==> src/rtl/list_buffer_ctrl.sv <==
// Linked-list controller: QUEUES independent FIFOs threaded through ENTRIES shared slots.
// Tracks head/tail/next pointers and slot occupancy; the data memory itself lives outside.
module list_buffer_ctrl #(
    parameter int QUEUES  = 2,
    parameter int ENTRIES = 4,
    parameter int QW      = (QUEUES  > 1) ? $clog2(QUEUES)  : 1,
    parameter int EW      = (ENTRIES > 1) ? $clog2(ENTRIES) : 1
) (
    input  logic              clock,
    input  logic              reset_n,
    input  logic              push_valid,
    input  logic [QW-1:0]     push_index,
    output logic              push_ready,
    output logic [EW-1:0]     push_addr,
    input  logic              pop_valid,
    input  logic [QW-1:0]     pop_index,
    output logic [EW-1:0]     pop_addr,
    output logic [QUEUES-1:0] q_valid,
    output logic [EW:0]       free_count,
    output logic              pop_err
);

    logic [ENTRIES-1:0] used_q, used_d;
    logic [QUEUES-1:0]  qv_q, qv_d;
    logic [EW-1:0]      head_q [QUEUES];
    logic [EW-1:0]      head_d [QUEUES];
    logic [EW-1:0]      tail_q [QUEUES];
    logic [EW-1:0]      tail_d [QUEUES];
    logic [EW-1:0]      next_q [ENTRIES];
    logic [EW-1:0]      next_d [ENTRIES];
    logic [EW:0]        free_q, free_d;
    logic               pop_err_q, pop_err_d;

    logic               push_fire;
    logic               pop_fire;
    logic [EW-1:0]      pop_head;
    logic               pop_single;
    logic               same_q_refill;

    // Lowest-index free slot; only pre-edge occupancy is visible to the allocator.
    always_comb begin
        push_ready = 1'b0;
        push_addr  = '0;
        for (int i = ENTRIES - 1; i >= 0; i--) begin
            if (!used_q[i]) begin
                push_ready = 1'b1;
                push_addr  = EW'(i);
            end
        end
    end

    assign pop_head      = head_q[pop_index];
    assign pop_addr      = pop_head;
    assign pop_single    = (pop_head == tail_q[pop_index]);
    assign push_fire     = push_valid & push_ready;
    assign pop_fire      = pop_valid & qv_q[pop_index];
    // A pop draining a single-element queue while the same queue is pushed restarts the list.
    assign same_q_refill = pop_fire & pop_single & (pop_index == push_index);

    always_comb begin
        used_d    = used_q;
        qv_d      = qv_q;
        head_d    = head_q;
        tail_d    = tail_q;
        next_d    = next_q;
        pop_err_d = pop_valid & ~qv_q[pop_index];
        free_d    = free_q - (EW+1)'(push_fire) + (EW+1)'(pop_fire);

        if (pop_fire) begin
            used_d[pop_head] = 1'b0;
            if (pop_single) begin
                qv_d[pop_index] = 1'b0;
            end else begin
                head_d[pop_index] = next_q[pop_head];
            end
        end

        if (push_fire) begin
            used_d[push_addr]  = 1'b1;
            tail_d[push_index] = push_addr;
            if (qv_q[push_index] && !same_q_refill) begin
                next_d[tail_q[push_index]] = push_addr;
            end else begin
                head_d[push_index] = push_addr;
                qv_d[push_index]   = 1'b1;
            end
        end
    end

    always_ff @(posedge clock) begin
        if (!reset_n) begin
            used_q    <= '0;
            qv_q      <= '0;
            free_q    <= (EW+1)'(ENTRIES);
            pop_err_q <= 1'b0;
            for (int q = 0; q < QUEUES; q++) begin
                head_q[q] <= '0;
                tail_q[q] <= '0;
            end
            for (int e = 0; e < ENTRIES; e++) begin
                next_q[e] <= '0;
            end
        end else begin
            used_q    <= used_d;
            qv_q      <= qv_d;
            free_q    <= free_d;
            pop_err_q <= pop_err_d;
            head_q    <= head_d;
            tail_q    <= tail_d;
            next_q    <= next_d;
        end
    end

    assign q_valid    = qv_q;
    assign free_count = free_q;
    assign pop_err    = pop_err_q;

endmodule
==> config.mk <==
export PLATFORM = asap7
export DESIGN_NAME = list_buffer_ctrl
export DESIGN_NICKNAME = d
export VERILOG_FILES = /design/src/rtl/list_buffer_ctrl.sv
export SDC_FILE = /design/constraint.sdc
export NUM_CORES = 1
export LEC_CHECK = 0
export BUFFER_PORTS_ARGS = -buffer_cell BUFx2_ASAP7_75t_R
export CAP_MARGIN = 20
export CORE_MARGIN = 2
export CORE_UTILIZATION = 40
export CORNER = WC
export CTS_CLUSTER_SIZE = 24
export DETAILED_ROUTE_END_ITERATION = 6
export PLACE_DENSITY = 0.58
export RECOVER_POWER = 50
export SLEW_MARGIN = 25
export SYNTH_ARGS = -nofsm -noshare
export SYNTH_HDL_FRONTEND = slang
export SYNTH_SLANG_ARGS = --single-unit
==> constraint.sdc <==
# times in ps, capacitances in fF
create_clock -name clock -period 720 [get_ports clock]
set_input_delay 108 -clock clock [delete_from_list [all_inputs] [get_ports clock]]
set_output_delay 108 -clock clock [all_outputs]
set_load 5 [all_outputs]
* Word-level counts from Yosys, hierarchy flattened *
Cells that the tools add are included.

operators by class
  reductions and logical operators = 10
  bitwise logic cells = 16
  equal/unequal tests = 2
  order comparisons = 15
  $add $sub $neg = 2
  mux-type cells = 52

operators by type and width
  cell                                                                           number
  2-bit two-way mux                                                              22
  4-bit two-way mux                                                              6
  4-bit bitwise mux                                                              3
  1-bit two-way mux                                                              12
  8-bit bitwise mux                                                              1
  1-bit logical AND                                                              8
  3-bit >= comparator (second input constant)                                    2
  2-bit by 3-bit less-than comparator with 1-bit output (second input constant)  2
  2-bit inverter with 3-bit output                                               2
  1-bit bitwise AND                                                              5
  4-bit bitwise AND                                                              1
  2-bit binary-select mux with 2-bit select                                      1
  1-bit demux with 2-bit select                                                  2
  2-bit demux with 1-bit select                                                  2
  2-bit demux with 2-bit select                                                  1
  2-bit by 1-bit >= comparator with 1-bit output (second input constant)         2
  2-bit >= comparator (second input constant)                                    2
  1-bit by 2-bit less-than comparator with 1-bit output (second input constant)  2
  2-bit by 1-bit less-than comparator with 1-bit output (second input constant)  2
  1-bit inverter with 2-bit output                                               2
  4-bit inverter                                                                 1
  4-bit OR                                                                       1
  3-bit by 1-bit adder with 3-bit output                                         1
  3-bit by 1-bit less-than comparator with 1-bit output (second input constant)  1
  other kinds (11)                                                               13

word-level totals
  flip-flop bits (word level) = 26
  output and inout bits = 11
  word-level logic and storage cells = 109
  bits of input ports = 6

* Logic depth before layout (Yosys ltp) *
Gate-level depths: netlist of the first run.

  depth after elaboration = 14
  mapped depth = 9
  gate-level depth less buffers = 8

* Least setup slack after synthesis of the first run *
OpenSTA, ideal clock, no wires.

  kind = register to register
  start point = register used_q[1]
  end point = register free_q[2] (netlist: free_count[2])
  arrival time = 459.5 ps
  stages on the path, launching flop included = 10
  path buffers = 1
  slack = 230.5 ps
  setup time = 30.0 ps
  clock period less this slack = 489.5 ps
  required time = 690.0 ps
  path through = DFFHQNx1 OR4x1 BUFx6f AND2x4 XNOR2x2 NOR2x1 FAx1 XNOR2x2 XNOR2x2 NAND2x1

on the way
  cells in the longest elaborated chain, start to end = 5

RTL lines
  what                                         line  RTL
  start, declared                              23    logic [ENTRIES-1:0] used_q, used_d;
  start signal, assigned                       104   used_q <= used_d;
  1-bit two-way mux (2 in series)              45    if (!used_q[i]) begin
  net push_ready                               13    output logic push_ready,
  1-bit bitwise AND                            55    assign push_fire = push_valid & push_ready;
  3-bit by 1-bit subtractor with 3-bit output  67    free_d = free_q - (EW+1)'(push_fire) + (EW+1)'(pop_fire);
  3-bit by 1-bit adder with 3-bit output       67
  end signal, assigned                         94    free_q <= (EW+1)'(ENTRIES);
  end signal, assigned                         106   free_q <= free_d;
  end, declared                                31    logic [EW:0] free_q, free_d;

The timed path passes the listed nets, and every way through them passes these cells.
A chain may end at the register's enable or synchronous reset.

* Worst setup path after layout of the first run *
  start point = register used_q[2]
  end point = output push_addr[0]

on the way
  cells in the longest elaborated chain, start to end = 3

RTL lines
  what                             line  RTL
  2-bit two-way mux (3 in series)  45
  end, declared                    14    output logic [EW-1:0] push_addr,

No other way between the ends.

==> results of run 1 <==
[cells by family after synthesis]
logic type / share of synthesized area, %
adders and majority gates: 0.847
AOI/OAI and AO/OA: 22.7
buffers and inverters: 13.6
DFF: 31.5
and+or+nand+nor: 26.0
xor gates and xnor gates: 5.51
[cell usage in the layout, fill, tap and decap left out, drive strengths merged]
cell	count
AOI211	1
AO21	9
OR4	4
AND3	7
AO32	4
OR3	3
FA	1
OA211	19
AND4	7
OAI21	7
AND2	9
AOI21	2
BUF	19
NOR2	6
INV	25
AO211	2
OR2	4
XNOR2	8
OA21	3
DFFHQN	26
NAND2	27
[state kept, by name, summed over array words and instances, names as in the netlist]
signal      cells
next_q          8
head_q          4
pop_err         1
tail_q          4
used_q          4
q_valid         2
free_count      3
[worst paths after layout]
path	cells after the start	slack [ps]	to
setup / recovery	5	204	push_addr[0]
hold / removal	3	69	pop_err
setup reg to reg	8	219	free_count[2]
hold reg to reg	1	112	used_q[2]
[through the flow]
stage               utilization (%)  setup WS [ps]  power (mW)
floorplan                         -            230      0.0643
global placement               42.8            207      0.0672
detailed placement             42.8            202      0.0674
CTS                            43.1            203      0.0793
global route                   43.0            184      0.0813
finish                         43.0            204      0.0785
[routing by layer]
| layer | vias up | global-route usage [%] | wire [µm] |
|---|---|---|---|
| M7 | - | 0 | 0 |
| M2 | 857 | 8.46 | 179 |
| M1 | 638 | - | - |
| M3 | 69 | 8.32 | 219 |
| M6 | 0 | 0 | 0 |
| M5 | 0 | 0.925 | 12 |
| M4 | 14 | 1.02 | 27 |
[area by class of cell]
cell class	count	area [µm²]
clock buffer	3	0.219
multi-input combinational	123	13.2
inverter	25	1.14
tap	56	1.63
timing repair buffer	16	1.17
sequential	26	7.58
fill	311	33.0
[power by group]
part           switching [mW]  internal, mW  total, mW
clock                 0.00943       0.00339     0.0128
sequential            0.00234        0.0376     0.0400
combinational          0.0137        0.0117     0.0257
total                  0.0255        0.0527     0.0785
[synthesized netlist by cell type (all sizes together)]
cell,number,area (µm²)
AND3,7,0.612
DFFHQN,26,7.58
AND4,7,0.773
AO21,9,0.787
AO211,2,0.467
NOR2,6,0.525
OR4,4,0.408
FA,1,0.204
XNOR2,8,1.33
BUF,22,2.11
OR2,4,0.350
AOI211,1,0.175
OA211,19,2.22
AOI21,2,0.233
INV,25,1.15
OR3,3,0.262
OA21,3,0.306
AO32,4,0.467
OAI21,7,0.816
AND2,9,0.846
NAND2,27,2.48
[worst max-delay path, stage by stage, from the launching register on]
cell,delay [ps]
DFFHQNx1,119
INVx1,31
AO21x1,42
NAND2x1,45
INVx1,42
BUFx2,53
==> out/qor.csv, run 1 <==
stage,metric,value,unit
outcome,outcome,"finished, final reports clean",
yosys,syn_area,24.1,µm²
clock_tree,clk_latency,74,ps
sta,period_minus_slack,516,ps
sta,setup_tns,0,ps
power_and_ir_drop,power.density,3150,mW/mm²
floorplan,dieArea,138,µm²
min_path,hp-start,pop_valid,
placement,placed_area,24.8,µm²
grt,grt_pass1_wl,703,µm
route,dr_total_vias,1578,
route,totalWireLength,439,µm
clock_tree,path_clk_slew,65,ps
clock_tree,clock_sinks,26,
floorplan,ios,17,
grt,grt.total_usage,3.90,%
clock_tree,post-cts-setup-buffers,0,
setup_path,critPathKind,register to output port,
floorplan,fp.dieW,11.8,µm
setup_path,worstPathMaxFanout,5,
yosys,avgSynthCellArea,0.123,µm²
clock_tree,numCtsBuffers,3,
yosys,synth_warnings,1,
sta,timing.max_slew.rel_slack,64.0,%
setup_path,crit_required,612,ps
setup_path,arrival,408,ps
sta,holdWs,69.0,ps
min_path,hold_path_class,primary input to register,
route,routed_via_density,6.34,
yosys,syn_inst,196,
placement,post-place-cells,246,
route,wl_per_cell,1.76,µm
sta,worst_slew_pin_slew,115,ps
setup_path,start_kind,register,
clock_tree,cts-resized-gates,0,
yosys,synth.distinct_cells,29,
yosys,synth-seq-area-share,31.5,%
sta,rsz0062_at_grt,no,
setup_path,setup.worst_path.end_class,output port,
sta,period_share,71.6,%
power_and_ir_drop,p_leak,277,nW
floorplan,fp.dieH,11.8,µm
yosys,synth_seq_cells,26,
clock_tree,tritoncts,done,
finish,nets,202,
route,remaining_drc_errors,0,
setup_path,timing.rr.start,used_q[3],
clock_tree,ctsHoldBuffers,0,
sta,maxSlewViolCount,0,
route,drtIter0Drc,32,
clock_tree,ctsRootBufferMaster,BUFx2,
route,ant_nets,0,
setup_path,cp-startpoint,used_q[2],
floorplan,coreArea,58.0,µm²
placement,gp_congestion,0.552,
clock_tree,htreeDepth,1,
floorplan,initial_core_util,41.6,%
placement,place_hpwl,351,µm
finish,stdcell_area,24.9,µm²
grt,grt_max_degree,23,
power_and_ir_drop,irDropWorstVdd,0.693,mV
yosys,synth_nets,203,
floorplan,num_rows,28,
finish,fin_cells,249,
clock_tree,clock_path_buffers,2,
finish,drive_gt1_share,35.8,%
grt,grt_pass1_vias,1479,
sta,hold_viol,0,
sta,fin_skew,7.67,ps
sta,max_freq,1.94,GHz
sta,finalSetupViolCount,0,
grt,grt_remaining_overflow,0,
finish,syn2layout_area_growth,3.45,%
route,drtPass1Iterations,2,
finish,antennaDiodeCount,0,
placement,io_buffers,16,
job,max_cap_viol_count,0,
(Power assumes the default switching activity.)
==> inputs of run 2 (changes only) <==
- ABC_AREA: unset -> 1
- clock period: 720 -> 520 ps (I/O delays scaled with it)
==> run 2 against run 1 <==
Total power increased by 39%. Cell area up 22%. Critical path depth down 1. Non-clock buffer count rose by 7. Sequential share of layout area down 5.4 points. Via count rose by 15%. Worst setup slack worse by 170 ps.
==> out/qor.csv, run 2 <==
stage,metric,value,unit,change
clock_tree,clk_latency,77,ps,+3 ps
setup_path,arrival,408,ps,about the same
setup_path,setup.worst_path.end_class,output port,,
clock_tree,ctsRootBufferMaster,BUFx2,,
yosys,yosysTopAreaCellShare,27.1,%,-4.3 points
yosys,synth_ff_type,DFFHQNx1,,
sta,holdWs,13.9,ps,-55.0 ps
power_and_ir_drop,switching_power,0.0393,mW,+54%
grt,grt_max_degree,14,,-39%
grt,grt_remaining_overflow,0,,unchanged
finish,syn2layout_area_growth,8.61,%,
yosys,yosysMostFrequentCell,INVx1,,
power_and_ir_drop,fin_total_pwr,0.109,mW,+39%
finish,regMostFlops,next_q,,
outcome,outcome,"finished, final reports clean",,
placement,place_hpwl,407,µm,+16%
yosys,syn_inst,234,,+19%
yosys,yosys-top-cells-area,"DFFHQNx1, NAND3x1, OAI21x1",,
route,ant_nets,0,,unchanged
floorplan,coreArea,66.9,µm²,+15%
power_and_ir_drop,power.density,3590,mW/mm²,+14%
clock_tree,htreeDepth,1,,unchanged
power_and_ir_drop,netSwitchingFraction,36.1,%,+3.6 points
clock_tree,post-cts-setup-buffers,0,,unchanged
route,totalWireLength,499,µm,+14%
floorplan,num_rows,30,,+7.1%
sta,fin_skew,9.12,ps,+1.44 ps
route,wl_m2,216,µm,+21%
sta,finalSetupViolCount,0,,unchanged
clock_tree,cts-resized-gates,0,,unchanged
clock_tree,clock_path_buffers,2,,unchanged
setup_path,crit_required,442,ps,-170 ps
clock_tree,tritoncts,done,,
job,max_cap_viol_count,0,,unchanged
finish,drive_gt1_share,26.6,%,-9.1 points
grt,grt_pass1_wl,817,µm,+16%
sta,hold_viol,0,,unchanged
power_and_ir_drop,cellInternalPower,0.0693,mW,+31%
setup_path,critPathKind,register to output port,,
route,m4_length,21,µm,-22%
sta,timing.max_slew.rel_slack,62.8,%,-1.2 points
route,wl_m3,250,µm,+14%
placement,io_buffers,16,,unchanged
sta,worst_slew_pin_slew,119,ps,+3.93 ps
yosys,synth_seq_cells,26,,unchanged
sta,rsz0062_at_grt,no,,
route,wl_per_cell,1.62,µm,-8.1%
route,drtPass1Iterations,2,,unchanged
yosys,yosys.area.top_type,DFFHQNx1,,
route,dr_total_vias,1815,,+15%
yosys,synth_warnings,1,,unchanged
finish,nets,257,,+27%
finish,largest_reg_flops,8,,unchanged
floorplan,fp.dieH,12.4,µm,+5.1%
yosys,synthArstFlopShare,0,%,unchanged
route,routed_via_density,5.89,,-7.0%
floorplan,initial_core_util,41.7,%,+0.17 points
yosys,synth-seq-area-share,27.1,%,-4.3 points
power_and_ir_drop,irDropWorstVdd,0.954,mV,+38%
yosys,syn_area,27.9,µm²,+16%
sta,maxSlewViolCount,0,,unchanged
sta,period_minus_slack,486,ps,
yosys,synth.distinct_cells,28,,-3.4%
finish,layout_common_cells,"INVx1, NAND2x1, DFFHQNx1",,
power_and_ir_drop,power_frac_seq,48.4,%,-2.6 points
grt,grt.total_usage,4.18,%,+0.28 points
sta,period_share,93.4,%,
clock_tree,clock_sinks,26,,unchanged
floorplan,dieArea,153,µm²,+10%
placement,pre_cts_ws,23.5,ps,-179 ps
route,remaining_drc_errors,0,,unchanged
min_path,hold_path_class,primary input to register,,
yosys,synth_nets,241,,+19%
finish,antennaDiodeCount,0,,unchanged
sta,setup_ws,34.1,ps,-170 ps
route,drtIter0Drc,35,,+9.4%
power_and_ir_drop,p_leak,327,nW,+18%
yosys,synth_top_cells_by_count,"INVx1, DFFHQNx1, NAND2x1, OAI21x1",,
placement,gp_congestion,0.534,,-3.3%
power_and_ir_drop,p_clk_share,17.3,%,+1.0 points
setup_path,start_kind,register,,
sta,setup_tns,0,ps,unchanged
clock_tree,path_clk_slew,72,ps,+7 ps
clock_tree,ctsHoldBuffers,0,,unchanged
sta,max_freq,2.06,GHz,
floorplan,ios,17,,unchanged
finish,final_common_cell,INVx1,,
yosys,avgSynthCellArea,0.119,µm²,-2.9%
grt,grt_pass1_vias,1696,,+15%
clock_tree,numCtsBuffers,3,,unchanged
setup_path,worstPathMaxFanout,7,,+2
power_and_ir_drop,pwr-share-comb,34.3,%,+1.6 points
floorplan,fp.dieW,12.4,µm,+5.1%
==> run 2: kinds of logic after synthesis <==
kind of cell             Yosys count  synth area share [%]
AO/OA/AOI/OAI                     59                  23.4
XOR/XNOR                           7                  4.12
adder cells (fa/ha/maj)            1                 0.731
buffers and inverters             57                  12.5
flip-flops                        26                  27.1
AND/OR/NAND/NOR                   84                  32.2
==> run 2: metrics by stage <==
stage	instance area, µm²	utilization (%)	std cells
floorplan	27.9	-	234
global placement	30.2	45.1	305
detailed placement	30.2	45.1	305
CTS	30.4	45.4	308
global route	30.3	45.3	308
finish	30.3	45.3	308
==> run 2: path summary, 6_finish.rpt <==
path,slack (ps),depth (start not counted),endpoint,start
setup / recovery,34,4,push_addr[1],used_q[2]
hold reg to reg,93,3,next_q[3],next_q[3]
setup reg to reg,51,10,head_q[0],q_valid[0]
hold / removal,14,2,pop_err,pop_valid
==> run 2: power by group through the flow <==
stage                     sequential [mW]  combinational (mW)  clock, mW
final                              0.0526              0.0374     0.0188
after global routing               0.0529              0.0393     0.0208
after CTS                          0.0527              0.0378     0.0194
after detailed placement           0.0546              0.0377          0
after global placement             0.0546              0.0378          0
after floorplan                    0.0544              0.0329          0
==> run 2: layout make-up <==
type / instances / area (µm²)
fill: 372 / 36.6
sequential: 26 / 7.58
tap: 60 / 1.75
clock buffer: 3 / 0.219
timing repair buffer: 23 / 1.82
multi-input combinational: 151 / 16.9
inverter: 45 / 2.10
==> run 2: routing by layer <==
metal  part of all wire [%]  global-route usage [%]
M7                        0                       0
M6                        0                       0
M5                      2.2                    1.08
M4                      4.2                    1.03
M3                       50                    8.38
M2                       43                    9.68
==> run 2: worst max-delay path, cell delays in order (launching register included) <==
cell and delay [ps]:
DFFHQNx1 119, NOR2x1 36, OR3x1 71, INVx2 47, BUFx2 56
==> inputs of run 3 (changes only) <==
- ABC_AREA: 1 -> 0
- clock period: 520 -> 580 ps (I/O delays scaled with it)
==> run 3 against run 2 <==
Register-to-register slack improved by 30 ps. Utilization fell by 2.1 points. Cell count shrank 19%. Via count down 11%. Global-route usage shrank 0.16 points. Sequential share of layout area up 5.3 points. First-iteration DRC count down 57%. Critical path depth up 4. Non-clock buffer count shrank 7. Clock skew up 0.83 ps. Critical path type is now register to register. Largest power group unchanged.
==> out/qor.csv, run 3 (same netlist as run 1, synthesis figures left out) <==
stage,metric,value,unit,change
clock_tree,ctsRootBufferMaster,BUFx2,,
finish,largest_reg_flops,8,,unchanged
grt,m2_usage,8.85,%,-0.83 points
setup_path,setup.worst_path.end_class,register,,
floorplan,coreArea,58.0,µm²,-13%
sta,finalSetupViolCount,0,,unchanged
sta,maxSlewViolCount,0,,unchanged
sta,max_freq,2.00,GHz,
clock_tree,path_clk_slew,73,ps,about the same
route,routed_via_density,6.47,,+9.8%
sta,rsz0062_at_grt,no,,
setup_path,r2r_slack,81,ps,+30 ps
min_path,whs_path_depth,3,,+1
clock_tree,htreeDepth,1,,unchanged
clock_tree,numCtsBuffers,3,,unchanged
floorplan,initial_core_util,41.6,%,-0.17 points
placement,place_hpwl,358,µm,-12%
power_and_ir_drop,irDropWorstVdd,0.833,mV,-13%
placement,io_buffers,16,,unchanged
clock_tree,clock_sinks,26,,unchanged
finish,drive_gt1_share,36.1,%,+9.5 points
placement,gp_congestion,0.539,,+1.0%
sta,fin_skew,9.95,ps,+0.833 ps
sta,setup_ws,81.0,ps,+47.0 ps
floorplan,num_rows,28,,-6.7%
finish,syn2layout_area_growth,3.93,%,
placement,pre_cts_ws,84.4,ps,+61.0 ps
sta,period_minus_slack,499,ps,
sta,worst_slew_pin_slew,112,ps,-7.42 ps
placement,post-place-cells,246,,-19%
floorplan,dieArea,138,µm²,-9.4%
sta,hold_viol,0,,unchanged
route,wl_per_cell,1.77,µm,+9.1%
sta,setup_tns,0,ps,unchanged
finish,final_common_cell,DFFHQNx1,,
setup_path,critPathKind,register to register,,
grt,grt_pass1_wl,712,µm,-13%
clock_tree,tritoncts,done,,
clock_tree,ctsHoldBuffers,0,,unchanged
route,dr_total_vias,1618,,-11%
setup_path,worstPathCellList,OR4x1 > AND2x2 > XNOR2x2 > NOR2x1 > FAx1 > XNOR2x2 > XNOR2x2 > NAND2x1,,
route,ant_nets,0,,unchanged
setup_path,start_kind,register,,
setup_path,critPathMostFrequentCell,XNOR2x2,,
finish,regMostFlops,next_q,,
setup_path,arrival,562,ps,+155 ps
route,totalWireLength,442,µm,-11%
floorplan,ios,17,,unchanged
job,max_cap_viol_count,0,,unchanged
floorplan,fp.dieW,11.8,µm,-4.8%
finish,fin_cells,250,,-19%
finish,nFillCells,304,,-18%
sta,timing.max_slew.rel_slack,65.1,%,+2.3 points
route,drtPass1Iterations,2,,unchanged
floorplan,fp.dieH,11.8,µm,-4.8%
finish,layout_common_cells,"DFFHQNx1, NAND2x1, INVx1",,
finish,nets,202,,-21%
grt,grt_remaining_overflow,0,,unchanged
finish,antennaDiodeCount,0,,unchanged
setup_path,cp_top_family,simple AND/OR/NAND/NOR gates,,
route,drtIter0Drc,15,,-57%
setup_path,cp.depth,8,,+4
power_and_ir_drop,power.density,4040,mW/mm²,+13%
setup_path,slowest_delay,121,ps,+2 ps
setup_path,crit_required,644,ps,+201 ps
setup_path,path_buf_inv,0,,-2
setup_path,worstPathMaxFanout,9,,+2
power_and_ir_drop,p_leak,279,nW,-15%
clock_tree,cts-resized-gates,0,,unchanged
grt,grt_pass1_vias,1473,,-13%
route,remaining_drc_errors,0,,unchanged
min_path,hold_path_class,primary input to register,,
setup_path,ff2ff_path_depth,8,,-2
setup_path,slowest_stage,DFFHQNx1,,
clock_tree,post-cts-setup-buffers,0,,unchanged
grt,grt_use_m3,8.54,%,+0.16 points
grt,top_usage_layer,M2,,
grt,grt.total_usage,4.02,%,-0.16 points
outcome,outcome,"finished, final reports clean",,
clock_tree,clock_path_buffers,2,,unchanged
grt,gr-usage-m4,1.05,%,+0.020 points
clock_tree,clk_latency,78,ps,about the same
sta,period_share,86.0,%,
grt,grt_max_degree,23,,+9
## run 3: cell types whose count changed in the layout (fill, tap and decap cells not counted), sizes merged, moves of 6 or more
cell / before / now
INV: 45 / 25
NAND3: 17 / 0
OA211: 2 / 19
AOI21: 17 / 2
OAI21: 21 / 7
OA21: 14 / 3
NOR2: 15 / 6
AND4: 0 / 7
BUF: 26 / 20
## run 3: power breakdown
group	switching, mW	total, mW	internal, mW	leakage, nW
logic	0.0172	0.0320	0.0146	204
clock network	0.0128	0.0195	0.00664	4.71
registers	0.00286	0.0497	0.0467	69.8
total	0.0329	0.101	0.0679	279
## run 3: worst reg2reg max path, delay by kind of cell, from the launching register on
family        cells  stage delay (ps)
xor+xnor          3              160
fa+ha+maj         1               37
flops             1              121
simple gates      4              167
## run 3: final cells by class
cell class | instances | area (µm²) | share of cell area [%]
multi-input combinational | 123 | 13.2 | 52.7
sequential | 26 | 7.58 | 30.3
tap | 56 | 1.63 | 6.52
timing repair buffer | 16 | 1.17 | 4.66
inverter | 25 | 1.14 | 4.54
clock buffer | 4 | 0.335 | 1.34
## run 3: per-layer routing
layer | wire length, µm | vias up
M7 | 0 | -
M6 | 0 | 0
M5 | 10 | 0
M4 | 25 | 14
M3 | 226 | 80
M2 | 179 | 885
M1 | - | 639
## run 3: metrics by stage
step	hold slack, ps	util [%]	total power, mW	cell area, µm²
final	45.3	43.2	0.101	25.0
after global placement	110	42.8	0.0834	24.8
after detailed placement	112	42.8	0.0837	24.8
after global routing	39.4	43.2	0.104	25.0
after CTS	42.7	43.3	0.102	25.1
after floorplan	98.5	-	0.0798	24.1
## run 3: worst paths after layout
| path | to | from |
|---|---|---|
| max | free_count[2] | used_q[2] |
| min | pop_err | pop_valid |
| max reg2reg | free_count[2] | used_q[2] |
| min reg2reg | used_q[2] | used_q[2] |
